[src/rtl/multicycle_ctrl_if.sv]
// ============================================================================
// Module   : multicycle_ctrl_if
// Purpose  : Control bundle between the multicycle controller and the datapath.
// Revision : 1.0 - initial release
// ============================================================================
`default_nettype none

interface multicycle_ctrl_if;
  logic [31:0] instr;
  logic        Zero;
  logic        ALUSrc;
  logic [3:0]  ALUCtrl;
  logic        RegWrite;
  logic        MemToReg;
  logic        PCSrc;
  logic        loadPC;
  logic        MemRead;
  logic        MemWrite;
  logic        illegal;

  modport master (
    input  instr, Zero,
    output ALUSrc, ALUCtrl, RegWrite, MemToReg, PCSrc, loadPC,
           MemRead, MemWrite, illegal
  );

  modport slave (
    output instr, Zero,
    input  ALUSrc, ALUCtrl, RegWrite, MemToReg, PCSrc, loadPC,
           MemRead, MemWrite, illegal
  );
endinterface

`default_nettype wire

[src/rtl/multicycle_ctrl.sv]
// ============================================================================
// Module   : multicycle_ctrl
// Purpose  : IF/ID/EX/MEM/WB sequencer and decoder for the RV32I subset
//            datapath. Optional macro ILLEGAL_TRAP_EN adds a sticky HALT trap.
// Revision : 1.0 - initial release
// ============================================================================
`default_nettype none

module multicycle_ctrl #(
  parameter int MEM_LAT = 1
) (
  input  logic              clk,
  input  logic              rst,
  multicycle_ctrl_if.master bus
);

  localparam logic [3:0] MEM_LAST = 4'(MEM_LAT - 1);

  localparam logic [6:0] OP_R    = 7'b0110011;
  localparam logic [6:0] OP_I    = 7'b0010011;
  localparam logic [6:0] OP_LW   = 7'b0000011;
  localparam logic [6:0] OP_SW   = 7'b0100011;
  localparam logic [6:0] OP_BEQ  = 7'b1100011;

  localparam logic [3:0] ALU_AND = 4'b0000;
  localparam logic [3:0] ALU_OR  = 4'b0001;
  localparam logic [3:0] ALU_ADD = 4'b0010;
  localparam logic [3:0] ALU_SLT = 4'b0100;
  localparam logic [3:0] ALU_XOR = 4'b0101;
  localparam logic [3:0] ALU_SUB = 4'b0110;
  localparam logic [3:0] ALU_SRL = 4'b1000;
  localparam logic [3:0] ALU_SLL = 4'b1001;
  localparam logic [3:0] ALU_SRA = 4'b1010;

  typedef enum logic [2:0] {
    S_IF   = 3'd0,
    S_ID   = 3'd1,
    S_EX   = 3'd2,
    S_MEM  = 3'd3,
`ifdef ILLEGAL_TRAP_EN
    S_WB   = 3'd4,
    S_HALT = 3'd5
`else
    S_WB   = 3'd4
`endif
  } state_t;

  typedef enum logic [2:0] {
    K_NOP = 3'd0,
    K_R   = 3'd1,
    K_I   = 3'd2,
    K_LW  = 3'd3,
    K_SW  = 3'd4,
    K_BEQ = 3'd5
  } kind_t;

  state_t     state;
  state_t     state_nxt;
  logic [3:0] wait_cnt;
  logic [3:0] wait_nxt;

  kind_t      kind_q;
  logic       src_q;
  logic [3:0] alu_q;

  kind_t      dec_kind;
  logic       dec_src;
  logic [3:0] dec_alu;
  logic       dec_legal;

  logic [6:0] opcode;
  logic [2:0] funct3;
  logic       alt;

  logic       alu_src;
  logic [3:0] alu_ctrl;
  logic       reg_write;
  logic       mem_to_reg;
  logic       pc_src;
  logic       load_pc;
  logic       mem_read;
  logic       mem_write;

  logic       unused_instr_bits;

  assign opcode = bus.instr[6:0];
  assign funct3 = bus.instr[14:12];
  assign alt    = bus.instr[30];

  assign unused_instr_bits = ^{bus.instr[31], bus.instr[29:15], bus.instr[11:7]};

  // Shared R/I ALU decode: returns {valid, code}; sub_sel only matters for funct3=000.
  function automatic logic [4:0] alu_decode(input logic [2:0] f3,
                                            input logic       sub_sel,
                                            input logic       sra_sel);
    logic [4:0] r;
    r = 5'b0_0000;
    case (f3)
      3'b000:  r = {1'b1, sub_sel ? ALU_SUB : ALU_ADD};
      3'b001:  r = {1'b1, ALU_SLL};
      3'b010:  r = {1'b1, ALU_SLT};
      3'b100:  r = {1'b1, ALU_XOR};
      3'b101:  r = {1'b1, sra_sel ? ALU_SRA : ALU_SRL};
      3'b110:  r = {1'b1, ALU_OR};
      3'b111:  r = {1'b1, ALU_AND};
      default: r = 5'b0_0000;
    endcase
    return r;
  endfunction

  always_comb begin
    logic [4:0] rd;
    dec_kind  = K_NOP;
    dec_src   = 1'b0;
    dec_alu   = ALU_AND;
    dec_legal = 1'b0;
    rd        = 5'b0_0000;
    case (opcode)
      OP_R: begin
        rd        = alu_decode(funct3, alt, alt);
        dec_legal = rd[4];
        dec_kind  = K_R;
        dec_alu   = rd[3:0];
      end
      OP_I: begin
        // ADDI's immediate may set bit 30; only the shift form reads it.
        rd        = alu_decode(funct3, 1'b0, alt);
        dec_legal = rd[4];
        dec_kind  = K_I;
        dec_src   = 1'b1;
        dec_alu   = rd[3:0];
      end
      OP_LW: begin
        dec_legal = (funct3 == 3'b010);
        dec_kind  = K_LW;
        dec_src   = 1'b1;
        dec_alu   = ALU_ADD;
      end
      OP_SW: begin
        dec_legal = (funct3 == 3'b010);
        dec_kind  = K_SW;
        dec_src   = 1'b1;
        dec_alu   = ALU_ADD;
      end
      OP_BEQ: begin
        dec_legal = (funct3 == 3'b000);
        dec_kind  = K_BEQ;
        dec_alu   = ALU_SUB;
      end
      default: dec_legal = 1'b0;
    endcase
    if (!dec_legal) begin
      dec_kind = K_NOP;
      dec_src  = 1'b0;
      dec_alu  = ALU_AND;
    end
  end

  always_ff @(posedge clk or posedge rst) begin
    if (rst) begin
      state    <= S_IF;
      wait_cnt <= 4'd0;
      kind_q   <= K_NOP;
      src_q    <= 1'b0;
      alu_q    <= ALU_AND;
    end else begin
      state    <= state_nxt;
      wait_cnt <= wait_nxt;
      if (state == S_ID) begin
        kind_q <= dec_kind;
        src_q  <= dec_src;
        alu_q  <= dec_alu;
      end
    end
  end

`ifdef ILLEGAL_TRAP_EN
  logic illegal_q;

  always_ff @(posedge clk or posedge rst) begin
    if (rst) begin
      illegal_q <= 1'b0;
    end else if (state == S_ID && !dec_legal) begin
      illegal_q <= 1'b1;
    end
  end

  assign bus.illegal = illegal_q;
`else
  assign bus.illegal = 1'b0;
`endif

  always_comb begin
    state_nxt  = state;
    wait_nxt   = wait_cnt;
    alu_src    = 1'b0;
    alu_ctrl   = ALU_AND;
    reg_write  = 1'b0;
    mem_to_reg = 1'b0;
    pc_src     = 1'b0;
    load_pc    = 1'b0;
    mem_read   = 1'b0;
    mem_write  = 1'b0;
    case (state)
      S_IF: state_nxt = S_ID;
      S_ID: begin
`ifdef ILLEGAL_TRAP_EN
        state_nxt = dec_legal ? S_EX : S_HALT;
`else
        state_nxt = S_EX;
`endif
      end
      S_EX: begin
        alu_src   = src_q;
        alu_ctrl  = alu_q;
        wait_nxt  = 4'd0;
        state_nxt = (kind_q == K_LW || kind_q == K_SW) ? S_MEM : S_WB;
      end
      S_MEM: begin
        alu_src   = src_q;
        alu_ctrl  = alu_q;
        mem_read  = (kind_q == K_LW);
        mem_write = (kind_q == K_SW);
        if (wait_cnt == MEM_LAST) begin
          wait_nxt  = 4'd0;
          state_nxt = S_WB;
        end else begin
          wait_nxt  = wait_cnt + 4'd1;
        end
      end
      S_WB: begin
        alu_src    = src_q;
        alu_ctrl   = alu_q;
        reg_write  = (kind_q == K_R) || (kind_q == K_I) || (kind_q == K_LW);
        mem_to_reg = (kind_q == K_LW);
        pc_src     = (kind_q == K_BEQ) && bus.Zero;
        load_pc    = 1'b1;
        state_nxt  = S_IF;
      end
`ifdef ILLEGAL_TRAP_EN
      S_HALT: state_nxt = S_HALT;
`endif
      default: state_nxt = S_IF;
    endcase
  end

  assign bus.ALUSrc   = alu_src;
  assign bus.ALUCtrl  = alu_ctrl;
  assign bus.RegWrite = reg_write;
  assign bus.MemToReg = mem_to_reg;
  assign bus.PCSrc    = pc_src;
  assign bus.loadPC   = load_pc;
  assign bus.MemRead  = mem_read;
  assign bus.MemWrite = mem_write;

endmodule

`default_nettype wire

[src/flat_wrapper.sv]
// flat-port wrapper written by rule: the top's interface ports become plain ports
module multicycle_ctrl_flat 
#(
  parameter int MEM_LAT = 1
)
  (clk, rst, bus_instr, bus_Zero, bus_ALUSrc, bus_ALUCtrl, bus_RegWrite, bus_MemToReg, bus_PCSrc, bus_loadPC, bus_MemRead, bus_MemWrite, bus_illegal);
  multicycle_ctrl_if bus_i ();
  input  logic clk;
  input  logic rst;
  input wire logic [$bits(bus_i.instr)-1:0] bus_instr;
  input wire logic [$bits(bus_i.Zero)-1:0] bus_Zero;
  output wire logic [$bits(bus_i.ALUSrc)-1:0] bus_ALUSrc;
  output wire logic [$bits(bus_i.ALUCtrl)-1:0] bus_ALUCtrl;
  output wire logic [$bits(bus_i.RegWrite)-1:0] bus_RegWrite;
  output wire logic [$bits(bus_i.MemToReg)-1:0] bus_MemToReg;
  output wire logic [$bits(bus_i.PCSrc)-1:0] bus_PCSrc;
  output wire logic [$bits(bus_i.loadPC)-1:0] bus_loadPC;
  output wire logic [$bits(bus_i.MemRead)-1:0] bus_MemRead;
  output wire logic [$bits(bus_i.MemWrite)-1:0] bus_MemWrite;
  output wire logic [$bits(bus_i.illegal)-1:0] bus_illegal;
  assign bus_i.instr = bus_instr;
  assign bus_i.Zero = bus_Zero;
  assign bus_ALUSrc = bus_i.ALUSrc;
  assign bus_ALUCtrl = bus_i.ALUCtrl;
  assign bus_RegWrite = bus_i.RegWrite;
  assign bus_MemToReg = bus_i.MemToReg;
  assign bus_PCSrc = bus_i.PCSrc;
  assign bus_loadPC = bus_i.loadPC;
  assign bus_MemRead = bus_i.MemRead;
  assign bus_MemWrite = bus_i.MemWrite;
  assign bus_illegal = bus_i.illegal;
  multicycle_ctrl #(.MEM_LAT(MEM_LAT)) u_core (.clk(clk), .rst(rst), .bus(bus_i));
endmodule
[config.mk]
export PLATFORM = ihp-sg13g2
export DESIGN_NAME = multicycle_ctrl_flat
export DESIGN_NICKNAME = d
export VERILOG_FILES = /design/src/rtl/multicycle_ctrl_if.sv /design/src/rtl/multicycle_ctrl.sv /design/src/flat_wrapper.sv
export SDC_FILE = /design/constraint.sdc
export NUM_CORES = 1
export LEC_CHECK = 0
export ABC_AREA = 1
export BUFFER_PORTS_ARGS = -buffer_cell sg13g2_buf_2
export CORE_UTILIZATION = 45
export DETAILED_ROUTE_END_ITERATION = 16
export GPL_TIMING_DRIVEN = 0
export PLACE_DENSITY = 0.76
export SYNTH_ARGS = -nofsm -noshare
export SYNTH_HDL_FRONTEND = slang
export SYNTH_SLANG_ARGS = --single-unit
[constraint.sdc]
create_clock -name clk -period 2.4 [get_ports clk]
set_input_delay 0.6 -clock clk [delete_from_list [all_inputs] [get_ports clk]]
set_output_delay 0.6 -clock clk [all_outputs]
set_load 0.05 [all_outputs]
==> results.toml <==
[status]
run_status = "complete, no violations"

[setup_path]
crit_start = "u_core.state[2]"
arrival_ns = 1.07
path_cells = "inv_1 -> nor3_1 -> inv_1 -> nor4_1 -> buf_2"
cp-end-kind = "output pin"
critPathRequiredTime_ns = 1.80
cpMaxStageDelayCell = "dfrbpq_1"
critical_path_buf_inv_count = 3
crit_top_cell = "inv_1"
critPathMaxStageDelay_ns = 0.22
critical-path-top-delay-family = "buffers and inverters"
crit_fanout = 3
r2r_start = "u_core.state[1]"
crit_path_start_kind = "register"
critPathKind = "register to output pin"

[timing]
worstMarginPinSlew_ns = 0.231
tns_ns = 0
drv_fanout = 0
report.final.slew_viol_count = 0
timing.fmax_mhz = 600
finalSetupViolCount = 0
relSlewSlack_pct = 90.8
fin_crit_sh_pct = 69.4
fin_worst_skew_ns = 0.00150
hold_viol_final = 0
rsz0062_at_grt = "false"
fin_crit_ns = 1.67
final.setup.worst_slack_ns = 0.734

[routing]
route.metal4.wl_um = 171
vias = 973
wl_metal3_mm = 1.32
remaining_drc_errors = 0
wl_per_cell_um = 19.1
ant_nets = 0
drt_first_pass_iters = 4
viasPerCell = 5.56
drtIter0Drc = 40
wl_metal2_mm = 1.85
wirelength_mm = 3.33

[synthesis]
synth_area_per_cell_um2 = 12.3
synth_top_area_share_pct = 41.6
ys_ff_latch = 15
synth_area_um2 = 1770
synth-seq-area-share_pct = 41.6
synth.net_count = 178
synth_cells = 143
synth.area.top_cells = "dfrbpq_1 42%, nand2_1 15%, inv_1 6.5%"
synthDistinctLibCells = 21
ys_warn_count = 1
synth_top_area_cell = "dfrbpq_1"

[grt]
grt_max_degree = 9
grt_pass1_vias = 984
antenna_found_initial = 0
grt_overflow = 0
grt_util_all_layers_pct = 5.47
grt_first_pass_wirelength_mm = 5.61

[final_layout]
layout_common_cells = "36 x nand2_1, 29 x buf_2, 22 x inv_1, 15 x nor2_1, 15 x dfrbpq_1"
nets = 211
stdcell_area_um2 = 2050
final_common_cell = "nand2_1"
regArea_um2 = 735
fin_cells = 175
fillers = 237
syn_to_final_growth_pct = 16.0
drive_gt1_share_pct = 26.9
antenna_cells = 0
multi_input_area_um2 = 840

[clocking]
clock-sinks = 15
post-cts-setup-buffers = 0
clock_latency_ns = 0.18
holdBufCountCts = 0
htreeDepth = 2
cts-resized-gates = 0
cts_buffers = 5
clock-root-buffer = "buf_2"
clockBufferDepth = 2
clkSlewWorstSetupHoldPaths_ns = 0.05
cts_tree = "done"

[power]
power_leakage_nw = 111
ir_drop_v = 0.00183
finalPower_mw = 0.616
p_per_area_nw_per_um2 = 301

[floorplan]
start_util_pct = 47.1
pin_count = 47
rows = 16
coreArea_um2 = 3740
fp.dieW_um = 97.6
taps = 0
die_y_um = 97.6
design.die.area_um2 = 9530

[placement]
place_inst = 169
gp_congestion = 0.492
place_worst_setup_slack_ns = 0.763
dp_hpwl_mm = 2.73
dpl_cell_area_um2 = 2000
portBuffers = 24

[hold_path]
min_path_type = "register to register"
hp-start = "u_core.src_q"

[run]
cap_violations = 0
-- registers in the layout, summed over array words and instances, names as in the netlist --
| signal | count |
|---|---|
| u_core.src_q | 1 |
| u_core.alu_q | 4 |
| u_core.wait_cnt | 4 |
| u_core.state | 3 |
| u_core.kind_q | 3 |
-- tightest hold or removal path, cell delays in order (launching register included) --
cell	delay, ns
dfrbpq_1	0.19
nand2_1	0.04
nand2_1	0.04
-- power by group --
group	switching [mW]	internal [mW]
sequential	0.0163	0.368
clock	0.0568	0.0424
combinational	0.0952	0.0370
-- Yosys cell counts --
master,count
a21oi_1,5
nand4_1,3
buf_1,1
nor2_2,5
nor3_2,2
nand3_1,12
nor2b_1,4
nor4_1,1
dfrbpq_1,15
tielo,1
inv_1,21
a22oi_1,1
nor3_1,4
a21oi_2,1
o21ai_1,5
nand2_2,3
nor2_1,15
nand2b_1,1
nand2_1,36
inv_4,3
inv_2,4
-- per-layer routing --
| metal | vias to the layer above | part of all wire [%] | track usage [%] |
|---|---|---|---|
| Metal3 | 37 | 40 | 7.93 |
| Metal4 | 0 | 5.1 | 0.158 |
| Metal5 | - | 0 | 0 |
| Metal1 | 518 | - | - |
| Metal2 | 418 | 55 | 14.7 |
-- cell type report --
type | instances | area share, %
clock inverters | 1 | 0.266
multi-input cells | 98 | 41.0
plain buffers | 1 | 0.354
repair buffers | 26 | 11.3
flip-flops and latches | 15 | 35.9
tie cells | 1 | 0.354
clock buffers | 5 | 2.21
inverters | 28 | 8.59
-- cells by family (layout without fill, tap and decap cells) --
group,count (synthesis),in the layout,share of synthesized area [%]
AND/OR/NAND/NOR,86,86,41.0
buffers and inverters,29,61,10.4
flip-flops,15,15,41.6
AO/OA/AOI/OAI,12,12,6.58
other,1,1,0.411
-- through the flow --
step,hold WS [ns],util [%]
6_report,0.300,54.7
5_1_grt,0.322,54.7
4_1_cts,0.297,54.7
3_5_place_dp,0.282,53.3
3_3_place_gp,0.283,53.0
2_1_floorplan,0.269,-
-- path summary, 6_finish.rpt --
check | to | slack (ns) | cells past startpoint
hold / removal | u_core.src_q | 0.30 | 2
max in group asynchronous | u_core.wait_cnt[3] | 1.49 | 3
setup reg to reg | u_core.wait_cnt[0] | 1.47 | 6
hold reg to reg | u_core.src_q | 0.30 | 2
min in group asynchronous | u_core.kind_q[2] | 0.87 | 3
setup / recovery | bus_PCSrc | 0.73 | 5
Power figures use the tool's default switching activity.
